This design was run with a modified .lib file in place of the original IHP SG13G2 PDK's. Gate delays, capacitances and power were changed (see the excerpt below), so these are not the results of the original IHP SG13G2. The PDK's .lef, .gds and wire RC files are unchanged.

[src/rtl/c2_pkg.sv]
// rtl/c2_pkg.sv - shared C2 types and constants for the UART TX scheduler
package c2_pkg;

   typedef enum logic [1:0] {
      S_IDLE,
      S_START,
      S_WAIT_DONE,
      S_HOLD
   } tx_sched_state_e;

   localparam int TX_REQ_ARBITER = 0;
   localparam int TX_REQ_LOADER  = 1;
   localparam int TX_REQ_DUMPER  = 2;

endpackage

[src/rtl/uart_tx_scheduler_if.sv]
// rtl/uart_tx_scheduler_if.sv - requester and transceiver handshake bundle
interface uart_tx_scheduler_if #(
   parameter int NUM_REQ = 3
);
   logic [NUM_REQ-1:0]   req_valid_i;
   logic [NUM_REQ*8-1:0] req_data_i;
   logic [NUM_REQ-1:0]   req_last_i;
   logic [NUM_REQ-1:0]   req_ack_o;
   logic [NUM_REQ-1:0]   req_done_o;
   logic [NUM_REQ-1:0]   grant_o;
   logic [7:0]           tx_data_o;
   logic                 tx_start_o;
   logic                 tx_done_i;
   logic                 timeout_o;

   modport slave (
      input  req_valid_i, req_data_i, req_last_i, tx_done_i,
      output req_ack_o, req_done_o, grant_o, tx_data_o, tx_start_o, timeout_o
   );

   modport master (
      output req_valid_i, req_data_i, req_last_i, tx_done_i,
      input  req_ack_o, req_done_o, grant_o, tx_data_o, tx_start_o, timeout_o
   );
endinterface

[src/rtl/rr_priority_picker.sv]
// rtl/rr_priority_picker.sv - combinational round-robin find-first over a request vector
module rr_priority_picker #(
   parameter int NUM_REQ = 3
) (
   input  logic [NUM_REQ-1:0]         req,
   input  logic [$clog2(NUM_REQ)-1:0] last_idx,
   output logic [NUM_REQ-1:0]         grant,
   output logic [$clog2(NUM_REQ)-1:0] grant_idx,
   output logic                       found
);
   localparam int IDX_W = $clog2(NUM_REQ);

   int               cand;
   logic [IDX_W-1:0] cand_idx;

   // Search starts one past the previous owner so it ends up lowest priority.
   always_comb begin
      grant     = '0;
      grant_idx = '0;
      found     = 1'b0;
      cand      = 0;
      cand_idx  = '0;
      for (int i = 1; i <= NUM_REQ; i++) begin
         cand     = (int'(last_idx) + i) % NUM_REQ;
         cand_idx = IDX_W'(cand);
         if (!found && req[cand_idx]) begin
            found           = 1'b1;
            grant[cand_idx] = 1'b1;
            grant_idx       = cand_idx;
         end
      end
   end

endmodule

[src/rtl/uart_tx_scheduler.sv]
// rtl/uart_tx_scheduler.sv - frame-locking round-robin owner of the shared UART transmitter
// Optional hold-state watchdog is built when UART_TX_SCHED_TIMEOUT_EN is defined.
module uart_tx_scheduler
   import c2_pkg::*;
#(
   parameter int NUM_REQ        = 3,
   parameter int TIMEOUT_CYCLES = 1_000_000
) (
   input  logic               clk_i,
   input  logic               rst_i,
   uart_tx_scheduler_if.slave bus
);
   localparam int IDX_W = $clog2(NUM_REQ);

   tx_sched_state_e    state, next_state;
   logic [IDX_W-1:0]   owner_idx, last_owner, pick_idx, sel_idx;
   logic [NUM_REQ-1:0] grant_q, pick_grant, done_q;
   logic [7:0]         tx_data_q;
   logic [7:0]         req_bytes [NUM_REQ];
   logic               pick_found, last_q, owner_valid;
   logic               capture, release_frame, done_set;

`ifdef UART_TX_SCHED_TIMEOUT_EN
   logic [31:0] wd_cnt;
   logic        wd_expire;
   logic        timeout_q;
`endif

   for (genvar k = 0; k < NUM_REQ; k++) begin : g_bytes
      assign req_bytes[k] = bus.req_data_i[8*k +: 8];
   end

   rr_priority_picker #(.NUM_REQ(NUM_REQ)) u_picker (
      .req       (bus.req_valid_i),
      .last_idx  (last_owner),
      .grant     (pick_grant),
      .grant_idx (pick_idx),
      .found     (pick_found)
   );

   assign owner_valid = bus.req_valid_i[owner_idx];
   assign sel_idx     = (state == S_IDLE) ? pick_idx : owner_idx;

   always_ff @(posedge clk_i or posedge rst_i) begin
      if (rst_i) state <= S_IDLE;
      else       state <= next_state;
   end

   always_comb begin
      next_state    = state;
      capture       = 1'b0;
      release_frame = 1'b0;
      done_set      = 1'b0;
`ifdef UART_TX_SCHED_TIMEOUT_EN
      wd_expire     = 1'b0;
`endif
      case (state)
         S_IDLE: begin
            if (pick_found) begin
               capture    = 1'b1;
               next_state = S_START;
            end
         end
         S_START: next_state = S_WAIT_DONE;
         S_WAIT_DONE: begin
            if (bus.tx_done_i) begin
               done_set = 1'b1;
               if (last_q) begin
                  release_frame = 1'b1;
                  next_state    = S_IDLE;
               end else begin
                  next_state = S_HOLD;
               end
            end
         end
         S_HOLD: begin
            // Only the owner may continue; everyone else waits for the frame to end.
            if (owner_valid) begin
               capture    = 1'b1;
               next_state = S_START;
            end
`ifdef UART_TX_SCHED_TIMEOUT_EN
            else if (wd_cnt == 32'(TIMEOUT_CYCLES - 1)) begin
               wd_expire     = 1'b1;
               release_frame = 1'b1;
               next_state    = S_IDLE;
            end
`endif
         end
         default: next_state = S_IDLE;
      endcase
   end

   always_ff @(posedge clk_i or posedge rst_i) begin
      if (rst_i) begin
         owner_idx  <= '0;
         last_owner <= IDX_W'(NUM_REQ - 1);
         grant_q    <= '0;
         tx_data_q  <= '0;
         last_q     <= 1'b0;
         done_q     <= '0;
      end else begin
         done_q <= done_set ? grant_q : '0;
         if (capture) begin
            tx_data_q <= req_bytes[sel_idx];
            last_q    <= bus.req_last_i[sel_idx];
            if (state == S_IDLE) begin
               owner_idx <= pick_idx;
               grant_q   <= pick_grant;
            end
         end
         if (release_frame) begin
            last_owner <= owner_idx;
            grant_q    <= '0;
         end
      end
   end

`ifdef UART_TX_SCHED_TIMEOUT_EN
   always_ff @(posedge clk_i or posedge rst_i) begin
      if (rst_i) begin
         wd_cnt    <= '0;
         timeout_q <= 1'b0;
      end else begin
         timeout_q <= wd_expire;
         if (state == S_HOLD && next_state == S_HOLD) wd_cnt <= wd_cnt + 32'd1;
         else                                         wd_cnt <= '0;
      end
   end

   assign bus.timeout_o = timeout_q;
`else
   assign bus.timeout_o = 1'b0;
`endif

   assign bus.tx_start_o = (state == S_START);
   assign bus.req_ack_o  = (state == S_START) ? grant_q : '0;
   assign bus.grant_o    = grant_q;
   assign bus.tx_data_o  = tx_data_q;
   assign bus.req_done_o = done_q;

endmodule

[src/flat_wrapper.sv]
// flat-port wrapper written by rule: the top's interface ports become plain ports
module uart_tx_scheduler_flat import c2_pkg::*;
#(
   parameter int NUM_REQ        = 3,
   parameter int TIMEOUT_CYCLES = 1_000_000
)
  (clk_i, rst_i, bus_req_valid_i, bus_req_data_i, bus_req_last_i, bus_tx_done_i, bus_req_ack_o, bus_req_done_o, bus_grant_o, bus_tx_data_o, bus_tx_start_o, bus_timeout_o);
  uart_tx_scheduler_if #(.NUM_REQ(NUM_REQ)) bus_i ();
  input  logic clk_i;
  input  logic rst_i;
  input wire logic [$bits(bus_i.req_valid_i)-1:0] bus_req_valid_i;
  input wire logic [$bits(bus_i.req_data_i)-1:0] bus_req_data_i;
  input wire logic [$bits(bus_i.req_last_i)-1:0] bus_req_last_i;
  input wire logic [$bits(bus_i.tx_done_i)-1:0] bus_tx_done_i;
  output wire logic [$bits(bus_i.req_ack_o)-1:0] bus_req_ack_o;
  output wire logic [$bits(bus_i.req_done_o)-1:0] bus_req_done_o;
  output wire logic [$bits(bus_i.grant_o)-1:0] bus_grant_o;
  output wire logic [$bits(bus_i.tx_data_o)-1:0] bus_tx_data_o;
  output wire logic [$bits(bus_i.tx_start_o)-1:0] bus_tx_start_o;
  output wire logic [$bits(bus_i.timeout_o)-1:0] bus_timeout_o;
  assign bus_i.req_valid_i = bus_req_valid_i;
  assign bus_i.req_data_i = bus_req_data_i;
  assign bus_i.req_last_i = bus_req_last_i;
  assign bus_i.tx_done_i = bus_tx_done_i;
  assign bus_req_ack_o = bus_i.req_ack_o;
  assign bus_req_done_o = bus_i.req_done_o;
  assign bus_grant_o = bus_i.grant_o;
  assign bus_tx_data_o = bus_i.tx_data_o;
  assign bus_tx_start_o = bus_i.tx_start_o;
  assign bus_timeout_o = bus_i.timeout_o;
  uart_tx_scheduler #(.NUM_REQ(NUM_REQ), .TIMEOUT_CYCLES(TIMEOUT_CYCLES)) u_core (.clk_i(clk_i), .rst_i(rst_i), .bus(bus_i));
endmodule
[config.mk]
export PLATFORM = ihp-sg13g2
export DESIGN_NAME = uart_tx_scheduler_flat
export DESIGN_NICKNAME = d
export VERILOG_FILES = /design/src/rtl/c2_pkg.sv /design/src/rtl/uart_tx_scheduler_if.sv /design/src/rtl/rr_priority_picker.sv /design/src/rtl/uart_tx_scheduler.sv /design/src/flat_wrapper.sv
export SDC_FILE = /design/constraint.sdc
export NUM_CORES = 1
export LEC_CHECK = 0
export BUFFER_PORTS_ARGS = -buffer_cell sg13g2_buf_2
export CAP_MARGIN = 15
export CELL_PAD_IN_SITES_DETAIL_PLACEMENT = 0
export CELL_PAD_IN_SITES_GLOBAL_PLACEMENT = 2
export CORE_MARGIN = 22
export CORE_UTILIZATION = 33
export CTS_BUF_LIST = sg13g2_buf_8 sg13g2_buf_16
export DETAILED_ROUTE_END_ITERATION = 8
export GPL_TIMING_DRIVEN = 0
export HOLD_SLACK_MARGIN = 0.06
export LIB_FILES = /design/modified/sg13g2_stdcell_typ_1p20V_25C.lib
export PLACE_DENSITY_LB_ADDON = 0.1
export SLEW_MARGIN = 20
export SYNTH_ARGS = -nofsm -noshare
export SYNTH_HDL_FRONTEND = slang
export SYNTH_SLANG_ARGS = --single-unit
[constraint.sdc]
create_clock -name clk_i -period 1.7 [get_ports clk_i]
set_input_delay 0 -clock clk_i [delete_from_list [all_inputs] [get_ports clk_i]]
set_output_delay 0 -clock clk_i [all_outputs]
set_load 0.05 [all_outputs]
[ihp-sg13g2_excerpts/config.mk]
# From ihp-sg13g2/config.mk (excerpt)
# The design's config.mk overrides what is set with ?=.
export DONT_USE_CELLS += \
sg13g2_lgcp_1 \
sg13g2_sighold \
sg13g2_slgcp_1 \
sg13g2_dfrbp_2
export IO_PLACER_V ?= Metal2
export IO_PLACER_H ?= Metal3
export CORE_MARGIN ?= 17.5
export PLACE_DENSITY ?= 0.65
export MIN_ROUTING_LAYER    ?= Metal2
export MAX_ROUTING_LAYER    ?= Metal5
[ihp-sg13g2_excerpts/tech.lef]
# From ihp-sg13g2/lef/sg13g2_tech.lef (excerpt)
LAYER Metal2
  TYPE ROUTING ;
  DIRECTION VERTICAL ;
  PITCH 0.48 ;
  WIDTH 0.20 ;
END Metal2
LAYER Metal3
  TYPE ROUTING ;
  DIRECTION HORIZONTAL ;
  PITCH 0.42 ;
  WIDTH 0.20 ;
END Metal3
LAYER Metal4
  TYPE ROUTING ;
  DIRECTION VERTICAL ;
  PITCH 0.48 ;
  WIDTH 0.20 ;
END Metal4
LAYER Metal5
  TYPE ROUTING ;
  DIRECTION HORIZONTAL ;
  PITCH 0.42 ;
  WIDTH 0.20 ;
END Metal5
# From ihp-sg13g2/lef/sg13g2_stdcell.lef (excerpt)
SITE CoreSite
  CLASS CORE ;
  SIZE 0.48 BY 3.78 ;
END CoreSite
[ihp-sg13g2_excerpts/setRC.tcl]
# From ihp-sg13g2/setRC.tcl (excerpt)
# Resistance in kohm and capacitance in pF, per um of wire. Final timing uses extracted values instead.
set_layer_rc -layer Metal2 -resistance 2.53519E-03 -capacitance 1.69121E-04
set_layer_rc -layer Metal3 -resistance 1.54329E-03 -capacitance 1.82832E-04
set_layer_rc -layer Metal4 -resistance 6.31424E-04 -capacitance 1.66454E-04
set_layer_rc -layer Metal5 -resistance 6.84051E-04 -capacitance 8.57431E-05
set_wire_rc -signal -resistance 2.07259E-03 -capacitance 1.73072E-04
set_wire_rc -clock -resistance 2.48603E-03 -capacitance 1.44812E-04
[ihp-sg13g2_excerpts/modified/cells.lib]
/* modified .lib: these are not the original PDK's values */
/* Excerpt of the modified library that the flow read. It holds, for a selection of cell families,
   the type with the most instances after synthesis (run 1). It also covers part of the worst setup
   path after synthesis (run 1). Some of that path's arcs have their delay table, with only the
   index points near the path's slews and loads. Further tables are examples, with their first few
   index points only. Other cells, attributes and tables are omitted. */
/* /design/modified/sg13g2_stdcell_typ_1p20V_25C.lib (modified) */
library (sg13g2_stdcell_typ_1p20V_25C) {
  delay_model : table_lookup;
  capacitive_load_unit (1,pf);
  leakage_power_unit : "1pW";
  time_unit : "1ns";
  voltage_unit : "1V";
  nom_voltage : 1.2;
  power_lut_template (POWER_7x7ds1) {
    variable_1 : input_transition_time;
    variable_2 : total_output_net_capacitance;
  }
  lu_table_template (TIMING_DELAY_7x7ds1) {
    variable_1 : input_net_transition;
    variable_2 : total_output_net_capacitance;
  }
  power_lut_template (passive_POWER_7x1ds1) {
    variable_1 : input_transition_time;
  }
  cell (sg13g2_a22oi_1) {
    area : 10.8486;
    cell_leakage_power : 76.3758;
    pin (Y) {
      direction : "output";
      function : "!((A1*A2)+(B1*B2))";
      max_capacitance : 0.3;
      timing () {
        related_pin : "A1";
        timing_sense : negative_unate;
        timing_type : combinational;
        cell_rise (TIMING_DELAY_7x7ds1) {
          index_1 ("0.0186, 0.0966");
          index_2 ("0.001, 0.0234, 0.039");
          values ( \
            "0.0367712, 0.126174, 0.187504", \
            "0.055779, 0.148822, 0.210406" \
          );
        }
      }
    }
    pin (A1) {
      direction : "input";
      capacitance : 0.00276221;
    }
    pin (A2) {
      direction : "input";
      capacitance : 0.00275516;
    }
    pin (B1) {
      direction : "input";
      capacitance : 0.0027037;
    }
    pin (B2) {
      direction : "input";
      capacitance : 0.0026837;
    }
  }
  cell (sg13g2_and2_1) {
    area : 9.072;
    cell_leakage_power : 104.584;
    pin (X) {
      direction : "output";
      function : "(A*B)";
      max_capacitance : 0.3;
    }
    pin (A) {
      direction : "input";
      capacitance : 0.00236458;
    }
    pin (B) {
      direction : "input";
      capacitance : 0.00235859;
    }
  }
  cell (sg13g2_and3_2) {
    area : 12.7008;
    pin (X) {
      direction : "output";
      function : "(A*B*C)";
      max_capacitance : 0.6;
      timing () {
        related_pin : "C";
        timing_sense : positive_unate;
        timing_type : combinational;
        cell_fall (TIMING_DELAY_7x7ds1) {
          index_1 ("0.0186, 0.0966");
          index_2 ("0.001, 0.0468");
          values ( \
            "0.0434435, 0.0789689", \
            "0.0651179, 0.101034" \
          );
        }
      }
    }
    pin (A) {
      direction : "input";
      capacitance : 0.00237565;
    }
    pin (B) {
      direction : "input";
      capacitance : 0.00234728;
    }
    pin (C) {
      direction : "input";
      capacitance : 0.00235089;
    }
  }
  cell (sg13g2_buf_8) {
    area : 23.5872;
    cell_leakage_power : 644.202;
    pin (X) {
      direction : "output";
      function : "A";
      max_capacitance : 2.4;
      timing () {
        related_pin : "A";
        timing_sense : positive_unate;
        timing_type : combinational;
        cell_fall (TIMING_DELAY_7x7ds1) {
          index_1 ("0.0186, 0.0966");
          index_2 ("0.001, 0.1872, 0.312");
          values ( \
            "0.0422373, 0.0861513, 0.110082", \
            "0.0671327, 0.111857, 0.135828" \
          );
        }
      }
    }
    pin (A) {
      direction : "input";
      capacitance : 0.00745223;
    }
  }
  cell (sg13g2_dfrbpq_1) {
    area : 48.9888;
    cell_leakage_power : 270.573;
    pin (Q) {
      direction : "output";
      function : "IQ";
      max_capacitance : 0.3;
      timing () {
        related_pin : "CLK";
        timing_sense : non_unate;
        timing_type : rising_edge;
        cell_fall (TIMING_DELAY_7x7ds1) {
          index_1 ("0.0186, 0.0966");
          index_2 ("0.001, 0.0234");
          values ( \
            "0.117257, 0.15893", \
            "0.145839, 0.187608" \
          );
        }
      }
    }
    pin (CLK) {
      direction : "input";
      capacitance : 0.0025758;
      internal_power () {
        rise_power (passive_POWER_7x1ds1) {
          index_1 ("0.0186, 0.0966, 0.174");
          values ( \
            "0.00784323, 0.00756895, 0.0075877" \
          );
        }
      }
    }
    pin (D) {
      direction : "input";
      capacitance : 0.00132025;
    }
    pin (RESET_B) {
      direction : "input";
      capacitance : 0.00473059;
    }
    ff (IQ,IQN) {
      clear : "RESET_B'";
      clocked_on : "CLK";
      next_state : "D";
    }
  }
  cell (sg13g2_inv_1) {
    area : 5.4432;
    cell_leakage_power : 55.4428;
    pin (Y) {
      direction : "output";
      function : "!(A)";
      max_capacitance : 0.3;
      timing () {
        related_pin : "A";
        timing_sense : negative_unate;
        timing_type : combinational;
        cell_rise (TIMING_DELAY_7x7ds1) {
          index_1 ("0.0186, 0.0966, 0.174");
          index_2 ("0.001, 0.0234, 0.039");
          values ( \
            "0.0113106, 0.0466933, 0.0704754", \
            "0.0219084, 0.0700585, 0.0947881", \
            "0.0272026, 0.0885665, 0.11618" \
          );
        }
      }
    }
    pin (A) {
      direction : "input";
      capacitance : 0.00321154;
    }
  }
  cell (sg13g2_mux2_1) {
    area : 18.144;
    cell_leakage_power : 133.023;
    pin (X) {
      direction : "output";
      function : "(!S*A0)+(S*A1)";
      max_capacitance : 0.3;
      timing () {
        related_pin : "A0";
        timing_sense : positive_unate;
        timing_type : combinational;
        cell_rise (TIMING_DELAY_7x7ds1) {
          index_1 ("0.0186, 0.0966, 0.174");
          index_2 ("0.001, 0.0234, 0.039");
          values ( \
            "0.0505456, 0.0957274, 0.124127", \
            "0.0732667, 0.118661, 0.147123", \
            "0.0887282, 0.134694, 0.163247" \
          );
        }
      }
      internal_power () {
        related_pin : "S";
        rise_power (POWER_7x7ds1) {
          index_1 ("0.0186, 0.0966");
          index_2 ("0.001, 0.0234");
          values ( \
            "0.00717065, 0.00747132", \
            "0.00709849, 0.00738392" \
          );
        }
      }
    }
    pin (A0) {
      direction : "input";
      capacitance : 0.00258591;
    }
    pin (A1) {
      direction : "input";
      capacitance : 0.00268269;
    }
    pin (S) {
      direction : "input";
      capacitance : 0.00469679;
    }
  }
  cell (sg13g2_nand2_1) {
    area : 7.2576;
    cell_leakage_power : 40.6228;
    pin (Y) {
      direction : "output";
      function : "!(A*B)";
      max_capacitance : 0.3;
      timing () {
        related_pin : "B";
        timing_sense : negative_unate;
        timing_type : combinational;
        cell_rise (TIMING_DELAY_7x7ds1) {
          index_1 ("0.0186, 0.0966, 0.174");
          index_2 ("0.001, 0.0234");
          values ( \
            "0.0206537, 0.0703849", \
            "0.0407445, 0.104109", \
            "0.0514316, 0.131118" \
          );
        }
      }
      internal_power () {
        related_pin : "B";
        rise_power (POWER_7x7ds1) {
          index_1 ("0.0186, 0.0966, 0.174");
          index_2 ("0.001, 0.0234");
          values ( \
            "0.00163043, 0.00175375", \
            "0.00150292, 0.00163996", \
            "0.00160016, 0.00158842" \
          );
        }
      }
    }
    pin (A) {
      direction : "input";
      capacitance : 0.00349198;
    }
    pin (B) {
      direction : "input";
      capacitance : 0.00360353;
    }
  }
  cell (sg13g2_nor2b_1) {
    area : 9.072;
    cell_leakage_power : 71.6419;
    pin (Y) {
      direction : "output";
      function : "!(A+!B_N)";
      max_capacitance : 0.3;
    }
    pin (A) {
      direction : "input";
      capacitance : 0.00257266;
    }
    pin (B_N) {
      direction : "input";
      capacitance : 0.00199402;
    }
  }
  cell (sg13g2_nor3_2) {
    area : 16.3296;
    pin (Y) {
      direction : "output";
      function : "!(A+B+C)";
      max_capacitance : 0.6;
      timing () {
        related_pin : "A";
        timing_sense : negative_unate;
        timing_type : combinational;
        cell_rise (TIMING_DELAY_7x7ds1) {
          index_1 ("0.0186, 0.0966");
          index_2 ("0.001, 0.0468");
          values ( \
            "0.0572527, 0.225101", \
            "0.0778101, 0.247534" \
          );
        }
      }
    }
    pin (A) {
      direction : "input";
      capacitance : 0.00506853;
    }
    pin (B) {
      direction : "input";
      capacitance : 0.00506158;
    }
    pin (C) {
      direction : "input";
      capacitance : 0.00490323;
    }
  }
  cell (sg13g2_o21ai_1) {
    area : 9.072;
    cell_leakage_power : 91.1808;
    pin (Y) {
      direction : "output";
      function : "!((A1+A2)*B1)";
      max_capacitance : 0.3;
      timing () {
        related_pin : "A1";
        timing_sense : negative_unate;
        timing_type : combinational;
        cell_rise (TIMING_DELAY_7x7ds1) {
          index_1 ("0.0186, 0.0966");
          index_2 ("0.001, 0.0234");
          values ( \
            "0.051468, 0.172193", \
            "0.0734182, 0.197145" \
          );
        }
      }
    }
    pin (A1) {
      direction : "input";
      capacitance : 0.00316926;
    }
    pin (A2) {
      direction : "input";
      capacitance : 0.00314016;
    }
    pin (B1) {
      direction : "input";
      capacitance : 0.00301705;
    }
  }
  cell (sg13g2_or2_1) {
    area : 9.072;
    cell_leakage_power : 94.2139;
    pin (X) {
      direction : "output";
      function : "(A+B)";
      max_capacitance : 0.3;
      timing () {
        related_pin : "A";
        timing_sense : positive_unate;
        timing_type : combinational;
        cell_rise (TIMING_DELAY_7x7ds1) {
          index_1 ("0.0186, 0.0966");
          index_2 ("0.001, 0.0234");
          values ( \
            "0.0484754, 0.105213", \
            "0.0804361, 0.137624" \
          );
        }
      }
    }
    pin (A) {
      direction : "input";
      capacitance : 0.00204906;
    }
    pin (B) {
      direction : "input";
      capacitance : 0.00190661;
    }
  }
  cell (sg13g2_tielo) {
    area : 7.2576;
    cell_leakage_power : 31.8164;
    pin (L_LO) {
      direction : "output";
      function : "0";
    }
  }
}
The following results are with the modified .lib, not the original.
### The excerpt's cells in the synthesized netlist (run 1)

Instances and area
* nand2_1: number 28, area 203.2 um^2
* dfrbpq_1: number 21, area 1028.8 um^2
* mux2_1: number 12, area 217.7 um^2
* a22oi_1: number 12, area 130.2 um^2
* and2_1: number 10, area 90.7 um^2
* o21ai_1: number 8, area 72.6 um^2
* inv_1: number 8, area 43.5 um^2
* nor2b_1: number 6, area 54.4 um^2
* buf_8: number 2, area 47.2 um^2
* nor3_2: number 1, area 16.3 um^2
* and3_2: number 1, area 12.7 um^2
* or2_1: number 1, area 9.1 um^2
* tielo: number 1, area 7.3 um^2
* other types (13): number 17, area 176.0 um^2
* all cells: number 128, area 2109.7 um^2

### Cell delays on the worst setup path before layout (run 1)

Ideal clock, no wire load.

* path type: reg-to-reg
* launch clock arrival: 0.0000 ns

Arc by arc
* dfrbpq_1: timing arc CLK -> Q, transitions rise -> fall, input transition 0.0000 ns, fanout 1, output load 0.0073 pF, arc delay 0.1222 ns, output arrival 0.1222 ns
* buf_8: timing arc A -> X, transitions fall -> fall, input transition 0.0248 ns, fanout 8, output load 0.0249 pF, arc delay 0.0499 ns, output arrival 0.1721 ns
* nor2_2: timing arc A -> Y, transitions fall -> rise, input transition 0.0168 ns, fanout 7, output load 0.0237 pF, arc delay 0.0873 ns, output arrival 0.2594 ns
* nand2b_2: timing arc B -> Y, transitions rise -> fall, input transition 0.0935 ns, fanout 4, output load 0.0117 pF, arc delay 0.0592 ns, output arrival 0.3186 ns
* and3_2: timing arc C -> X, transitions fall -> fall, input transition 0.0463 ns, fanout 2, output load 0.0074 pF, arc delay 0.0561 ns, output arrival 0.3747 ns
* nor3_2: timing arc A -> Y, transitions fall -> rise, input transition 0.0156 ns, fanout 9, output load 0.0319 pF, arc delay 0.1696 ns, output arrival 0.5443 ns
* nand2_1: timing arc A -> Y, transitions rise -> fall, input transition 0.1903 ns, fanout 1, output load 0.0035 pF, arc delay 0.0647 ns, output arrival 0.6090 ns
* nand2_1: timing arc B -> Y, transitions fall -> rise, input transition 0.0481 ns, fanout 1, output load 0.0013 pF, arc delay 0.0290 ns, output arrival 0.6380 ns

* arrival time: 0.6380 ns
* required time: 1.6122 ns
* path slack: 0.9742 ns

The following results are with the modified .lib, not the original.
==> results.rst, run 1 <==
.. list-table::
   :header-rows: 1

   * - Metric
     - Value
   * - DRT Pass-1 Iters
     - 4
   * - Leakage power summed over all cells
     - approximately 120 nW
   * - Clock tree root buffer cell
     - sg13g2_buf_8
   * - Rel. slew slack
     - roughly 94%
   * - Total power divided by cell area
     - between 700 and 800 nW/um^2
   * - Final hold violation count
     - 0
   * - Number of core rows
     - 20
   * - Pins over their fanout limit
     - 0
   * - Largest fanout on the critical path
     - 8
   * - Weighted congestion at the end of routability-driven global placement
     - 0.5433
   * - Die outline height
     - around 120 um
   * - Warnings from Yosys
     - 1
   * - Max-cap check violation count
     - 0
   * - HPWL after DPL
     - 4169 um
   * - Number of different library cells in the post-synthesis netlist
     - 26
   * - Clock Pin Slew Worst Setup and Hold Paths
     - about 0.020 ns
   * - Well tap count
     - 0
   * - Initial antenna violation count
     - 0
   * - Slew Limit Fails
     - 0
   * - Source-to-sink clock delay at the later pin of the worst-skew pair
     - approximately 0.090 ns
   * - Avg Synthesized Cell Area
     - ~16 um^2
   * - Total vias in the final route
     - around 1100
   * - Required @ worst endpoint
     - 1.70 ns
   * - Violation count after the first detailed-route iteration
     - 31
   * - RSZ-0062 raised after global routing
     - false
   * - Routed vias/inst
     - ~5.4
   * - Number of nets still failing antenna checks after routing
     - 0
   * - Effective utilization at floorplan
     - a little over a third
   * - Cells taking the most area after synthesis
     - sg13g2_dfrbpq_1 (49%), sg13g2_mux2_1 (10%), sg13g2_nand2_1 (9.6%)
   * - Final core utilization
     - a little under 50%
   * - Maximum number of pins on one net before global-route repair
     - 9
   * - Number of clock buffers inserted by TritonCTS
     - 5
   * - Total Wirelength
     - slightly above 5000 um
   * - Post-Synthesis Cells
     - about 130
   * - Global router's overall resource usage
     - under 10%
   * - Growth of design area from synthesis to finish
     - 37.23%
   * - Crit Path Class
     - reg -> reg
   * - Area leader, netlist
     - sg13g2_dfrbpq_1
   * - Number of nets at the end of the flow
     - ~230
   * - Period minus WS final
     - 0.9552 ns
   * - Metal3 wire length
     - about 2200 um
   * - Final cycle utilization of the critical path
     - a little under three fifths
   * - Drt drc
     - 0
   * - Num Clock Sinks
     - 21
   * - Crit path arrival time
     - 0.96 ns
   * - Launching element type of the critical path
     - register
   * - Hold/Removal Path Class
     - in -> reg
   * - Number of nets produced by synthesis
     - 161
   * - Worst-case clock buffer depth
     - 2
   * - Outcome
     - finished clean
   * - Ports
     - 52
   * - Drt wl/cell
     - 25.09 um
   * - Pin slew with the least headroom to its limit
     - between 0.15 and 0.2 ns
   * - Number of diodes
     - 0
   * - Peak clock frequency supported by timing
     - between 1000 and 1500 MHz
   * - Die width
     - roughly 120 um
   * - Fin Clk Skew
     - between 0.001 and 0.0015 ns
   * - GRT Residual Overflow
     - 0
   * - Post-synthesis cell area
     - about 2100 um^2
   * - CTS tree
     - done
   * - Seq/Total Area, Yosys
     - between 40% and 50%
   * - VDD IR-drop max
     - 6.611 mV
   * - Total number of H-tree levels
     - 2
   * - IO buf count
     - 50
   * - Endpoints failing setup
     - 0
   * - Area share of the leading cell type in the synthesized netlist
     - between 40% and 50%
   * - Number of setup buffers added after CTS
     - 0
   * - Number of global-route vias before repair
     - 1205
   * - Sum Neg Setup Slack
     - 0 ns
   * - Endpoint type of the worst setup path
     - register
   * - Total routed wire length on the Metal2 layer
     - between 2000 and 3000 um
   * - Fraction of final layout cells with drive strength greater than 1
     - 31.68%
   * - Seq cells post-synth
     - 21
   * - Die Area
     - about 15000 um^2
   * - Sum of Metal4 wire segment lengths after detailed routing
     - around 11 um
   * - CORE AREA
     - approximately 6000 um^2
   * - First-pass GRT wire length
     - between 7000 and 8000 um
flip-flops by register name (all words and copies together), names as in the netlist:
signal and count:
u_core.bus.tx_data_o 8, u_core.bus.grant_o 3, u_core.bus.req_done_o 3, u_core.last_owner 2
u_core.owner_idx 2, u_core.state 2, u_core.last_q 1
logic make-up (layout without fill, tap and decap cells):
logic type             Yosys count  in the layout  synth area share (%)
other                            1              1                0.3440
multiplexers                    12             12                 10.32
flip-flops                      21             21                 48.76
AND/OR/NAND/NOR                 58             58                 23.74
buffers and inverters           13             87                 5.504
AO/OA/AOI/OAI                   23             23                 11.33
synthesized netlist by cell type (all sizes together):
master	n
nor2b	6
and3	1
and2	10
mux2	12
nand4	3
or2	1
dfrbpq	21
a21o	1
nor3	2
and4	1
nand2	28
inv	8
o21ai	8
nand3	1
a22oi	12
buf	5
a21oi	2
nor2	3
nand2b	2
tielo	1
layer usage:
layer | part of all wire [%] | track usage, %
Metal5 | 0 | 0
Metal4 | 0.22 | 0
Metal3 | 43 | 7.347
Metal2 | 56 | 12.00
critical path, stage by stage (launching register included):
cell,delay [ns]
sg13g2_dfrbpq_1,0.13
sg13g2_buf_8,0.05
sg13g2_nor2_2,0.11
sg13g2_nand2b_2,0.08
sg13g2_and3_2,0.06
sg13g2_buf_2,0.05
sg13g2_buf_1,0.10
sg13g2_a21oi_2,0.07
sg13g2_buf_1,0.12
sg13g2_a22oi_1,0.06
sg13g2_nand2_1,0.03
metrics by stage:
step	area [um^2]	instances	worst slack, ns	hold slack [ns]	power, W
2_1_floorplan	2110	128	0.9742	0.08840	0.001540
3_3_place_gp	2564	178	0.8138	0.1284	0.001796
3_5_place_dp	2615	185	0.7376	0.1323	0.001832
4_1_cts	2896	202	0.7375	0.06161	0.002166
5_1_grt	2896	202	0.6660	0.06514	0.002294
6_report	2896	202	0.7448	0.06502	0.002141
path summary, 6_finish.rpt:
kind                            depth (start not counted)             startpoint                        to  slack, ns
worst min register to register                          1  u_core.bus.grant_o[1]  u_core.bus.req_done_o[1]       0.20
worst max-delay path                                   10        u_core.state[0]   u_core.bus.tx_data_o[6]       0.74
worst min-delay path                                    3          bus_tx_done_i  u_core.bus.req_done_o[1]       0.07
worst max register to register                         10        u_core.state[0]   u_core.bus.tx_data_o[6]       0.74
min in group asynchronous                               3                  rst_i             u_core.last_q       0.17
max in group asynchronous                               3                  rst_i      u_core.last_owner[0]       1.46
report_power, final:
part	switching [W]	internal (W)
sequential	0.0000863	0.000690
clock	0.000125	0.000190
combinational	0.000649	0.000401
total	0.000860	0.00128
cell type report:
| type | instances | area (um^2) |
|---|---|---|
| multi-input combinational | 93 | 958.0 |
| tie | 1 | 7.258 |
| clock inverter | 3 | 16.33 |
| fill | 378 | 3128 |
| sequential | 21 | 1029 |
| clock buffer | 5 | 117.9 |
| buffer | 5 | 72.58 |
| inverter | 8 | 43.55 |
| timing repair buffer | 66 | 651.4 |
repair_timing:
action / in CTS / in global routing
hold endpoints to repair: 9 / 0
setup endpoints to repair: 0 / 0
gates resized for setup: 0 / 0
hold buffers: 9 / 0
cell usage in the layout (no fill, tap or decap):
cell / Yosys / routed
sg13g2_a22oi_1: 12 / 12
sg13g2_a21o_1: 1 / 1
sg13g2_dfrbpq_1: 21 / 21
sg13g2_a21oi_1: 1 / 1
sg13g2_nor2_1: 2 / 2
sg13g2_nor2b_1: 6 / 6
sg13g2_tielo: 1 / 1
sg13g2_nor3_2: 1 / 1
sg13g2_inv_1: 8 / 11
sg13g2_and2_1: 10 / 10
sg13g2_nand4_1: 3 / 3
sg13g2_a21oi_2: 1 / 1
sg13g2_dlygate4sd3_1: 0 / 9
sg13g2_o21ai_1: 8 / 8
sg13g2_nor2_2: 1 / 1
sg13g2_nand2b_2: 1 / 1
sg13g2_nor3_1: 1 / 1
sg13g2_and4_1: 1 / 1
sg13g2_mux2_1: 12 / 12
sg13g2_buf_8: 2 / 7
sg13g2_nand2_1: 28 / 28
sg13g2_nand2b_1: 1 / 1
sg13g2_buf_1: 1 / 8
sg13g2_buf_2: 2 / 52
sg13g2_or2_1: 1 / 1
sg13g2_and3_2: 1 / 1
sg13g2_nand3_1: 1 / 1
Power figures use the tool's default switching activity.
==> run 2, diff against run 1 <==
Settings changed: ABC_AREA set to 1, CORE_UTILIZATION 33 to 28.
Clock period 1.7 ns to 0.8 ns, I/O delays scaled along.
The following results are with the modified .lib, not the original.
==> results.rst, run 2 <==
.. list-table::
   :header-rows: 1

   * - Metric
     - Value
   * - Capture point of the worst path
     - u_core.bus.tx_data_o[7]
   * - Required @ worst endpoint
     - 0.80 ns
   * - Seq cells post-synth
     - 21
   * - DRT Pass-1 Iters
     - 2
   * - Violated checks
     - setup timing
   * - Total vias in the final route
     - between 1000 and 1500
   * - Pin slew with the least headroom to its limit
     - about 0.17 ns
   * - Warnings from Yosys
     - 1
   * - Number of nets still failing antenna checks after routing
     - 0
   * - Most used cells in the layout excluding fill and tap cells
     - sg13g2_buf_2 (56), sg13g2_inv_1 (33), sg13g2_a21oi_2 (28)
   * - Post-synthesis cell area
     - 2615 um^2
   * - Area leader, netlist
     - sg13g2_dfrbpq_1
   * - Well tap count
     - 0
   * - Post-Synthesis Cells
     - 195
   * - Cell type with the highest occurrence count on the critical path
     - sg13g2_nand2_2
   * - Number of nets produced by synthesis
     - between 200 and 250
   * - Placed cells
     - between 200 and 300
   * - GRT Residual Overflow
     - 0
   * - Crit path from
     - u_core.last_owner[1]
   * - Die width
     - ~140 um
   * - Number of flip-flops under the largest register name
     - 8
   * - Global router's overall resource usage
     - 4.580%
   * - VDD IR-drop max
     - 37.28 mV
   * - Slew Limit Fails
     - 0
   * - CTS tree
     - done
   * - Cells taking the most area after synthesis
     - sg13g2_dfrbpq_1 (39%), sg13g2_a21oi_2 (11%), sg13g2_a21oi_1 (7.6%)
   * - Avg Synthesized Cell Area
     - 13.41 um^2
   * - Final cycle utilization of the critical path
     - 118.5%
   * - Startpoint of the worst-slack reg-to-reg timing path
     - u_core.last_owner[1]
   * - Max-cap check violation count
     - 0
   * - Initial antenna violation count
     - 0
   * - Start point of the worst hold path
     - bus_req_data_i[23]
   * - Commonest cells in the synthesized netlist
     - sg13g2_inv_1 (30), sg13g2_nand2_1 (27), sg13g2_nor2_1 (25)
   * - Final std cells w/o fill
     - 289
   * - Die Area
     - between 15000 and 20000 um^2
   * - IO buf count
     - 50
   * - Total number of H-tree levels
     - 2
   * - Crit Path Class
     - reg -> reg
   * - Crit Reg-Reg Endpoint
     - u_core.bus.tx_data_o[7]
   * - Drt drc
     - 0
   * - Most common cell after layout, fill and taps aside
     - sg13g2_buf_2
   * - Num Clock Sinks
     - 21
   * - Fin Clk Skew
     - about 0.0017 ns
   * - Clock Pin Slew Worst Setup and Hold Paths
     - around 0.020 ns
   * - Growth of design area from synthesis to finish
     - 45.18%
   * - Crit path arrival time
     - approximately 0.95 ns
   * - Area share of the leading cell type in the synthesized netlist
     - 39.35%
   * - Die outline height
     - between 100 and 150 um
   * - Outcome
     - complete, but fails checks
   * - Routed vias/inst
     - around 4.9
   * - Number of diodes
     - 0
   * - Most numerous cell in the Yosys netlist
     - sg13g2_inv_1
   * - Peak clock frequency supported by timing
     - about 1100 MHz
   * - Number of global-route vias before repair
     - around 1600
   * - Prevailing post-synth register cell
     - sg13g2_dfrbpq_1
   * - Endpoints failing setup
     - 10
   * - Endpoint type of the worst setup path
     - register
   * - Period minus WS final
     - 0.9476 ns
   * - Clock tree root buffer cell
     - sg13g2_buf_8
   * - Number of nets at the end of the flow
     - approximately 320
   * - Total Wirelength
     - around 6600 um
   * - RSZ-0062 raised after global routing
     - true
   * - Pins over their fanout limit
     - 0
   * - Fraction of final layout cells with drive strength greater than 1
     - 43.60%
   * - Number of core rows
     - 25
   * - HPWL after DPL
     - 5214 um
   * - Hold/Removal Path Class
     - in -> reg
   * - Pre-CTS WS
     - -0.3944 ns
   * - Cell depth of the worst flop-to-flop path
     - 15
   * - Weighted congestion at the end of routability-driven global placement
     - between 0.5 and 0.6
   * - Hold path cells
     - 4
   * - Seq/Total Area, Yosys
     - between 30% and 40%
   * - Effective utilization at floorplan
     - ~29%
   * - Launching element type of the critical path
     - register
   * - Maximum number of pins on one net before global-route repair
     - 9
   * - CORE AREA
     - about 9100 um^2
   * - Number of clock buffers inserted by TritonCTS
     - 5
   * - Overall power of the completed layout
     - 0.006434 W
   * - Violation count after the first detailed-route iteration
     - 39
   * - Final hold violation count
     - 0
   * - Register-to-register setup slack
     - -0.15 ns
   * - Rel. slew slack
     - between 90% and 100%
   * - Source-to-sink clock delay at the later pin of the worst-skew pair
     - approximately 0.090 ns
   * - Number of different library cells in the post-synthesis netlist
     - 23
   * - Leakage power summed over all cells
     - around 200 nW
   * - List of cells traversed by the critical path
     - buf_16, nor2_2, nand2_2, nand2_2, nor2_2, and2_2, a21oi_2, nand2_2, a21oi_2, buf_2, buf_2, nor2_2, a21oi_2, nand2_2, nand2_1
   * - Critical Path Max Stage Delay
     - approximately 0.15 ns
   * - Ports
     - 52
   * - Largest fanout on the critical path
     - 7
   * - Final setup slack of the worst path
     - -0.1476 ns
   * - Total power divided by cell area
     - approximately 1700 nW/um^2
   * - Worst-case clock buffer depth
     - 2
   * - Standard cell with the maximum stage delay on the critical path
     - sg13g2_dfrbpq_2
   * - First-pass GRT wire length
     - roughly 9900 um
   * - Drt wl/cell
     - ~23 um
-- run 2: cell types whose count changed in the layout (fill, tap and decap cells not counted), moves of 5 or more --
cell,delta
sg13g2_a21oi_2,+27
sg13g2_inv_1,+22
sg13g2_nor2_1,+19
sg13g2_nand2_1,-16
sg13g2_nand2_2,+15
sg13g2_a21oi_1,+12
sg13g2_buf_1,+12
sg13g2_mux2_1,-12
sg13g2_a22oi_1,-9
sg13g2_nand2b_1,+8
sg13g2_o21ai_1,-7
sg13g2_nor2_2,+6
sg13g2_and2_1,-5
sg13g2_nand3_1,+5
-- run 2: power by group --
group | internal [W] | switching [W]
combinational | 0.00177 | 0.00233
sequential | 0.00147 | 0.000193
clock | 0.000405 | 0.000275
total | 0.00364 | 0.00280
-- run 2: logic make-up (layout without fill, tap and decap cells) --
logic type      Yosys count  count (layout)  share of synthesized area [%]
other cells               1               1                         0.2776
simple gates             90              90                          28.73
buf+inv                  38             132                          11.87
flops                    21              21                          39.35
compound gates           45              45                          19.77
-- run 2: through the flow --
| stage | TNS, ns | area [um^2] | util [%] | hold WS (ns) |
|---|---|---|---|---|
| finish | -1.305 | 3796 | 41.63 | 0.08299 |
| global route | -2.023 | 3796 | 41.63 | 0.08480 |
| global placement | -1.604 | 3095 | 33.95 | 0.1383 |
| CTS | -1.342 | 3685 | 40.42 | 0.07859 |
| floorplan | -0.2283 | 2642 | - | 0.08708 |
| detailed placement | -4.004 | 3175 | 34.83 | 0.1392 |
-- run 2: how the worst min path moves through the flow --
stage	end	slack, ns
detailed placement	u_core.bus.tx_data_o[4]	0.14
finish	u_core.bus.tx_data_o[7]	0.08
global route	u_core.bus.tx_data_o[6]	0.08
floorplan	u_core.bus.req_done_o[0]	0.09
CTS	u_core.bus.tx_data_o[6]	0.08
global placement	u_core.bus.tx_data_o[4]	0.14
-- run 2: critical path, delay by kind of cell (launching register included) --
kind / cells / cell delay (ns)
AO/OA/AOI/OAI: 3 / 0.16
buffers and inverters: 3 / 0.17
flip-flops: 1 / 0.15
AND/OR/NAND/NOR: 9 / 0.37
-- run 2: final cells by class --
class / instances / area, um^2
sequential: 21 / 1032
timing repair buffer: 89 / 1011
inverter: 31 / 174.2
fill: 621 / 5322
tie: 1 / 7.258
multi-input combinational: 135 / 1390
buffer: 4 / 47.17
clock inverter: 3 / 16.33
clock buffer: 5 / 117.9
-- run 2: routing by layer --
metal	track usage, %	wire, um
Metal5	0	0
Metal4	0	0
Metal3	8.504	3266
Metal2	9.943	3310
-- run 2: what timing repair did --
| item | CTS | global route |
|---|---|---|
| hold endpoints to repair | 10 | 0 |
| gates resized for setup | 37 | 16 |
| endpoints found under the setup margin | 14 | 15 |
| pin swaps | 15 | 15 |
| setup buffers | 13 | 7 |
| hold buffers | 9 | 0 |
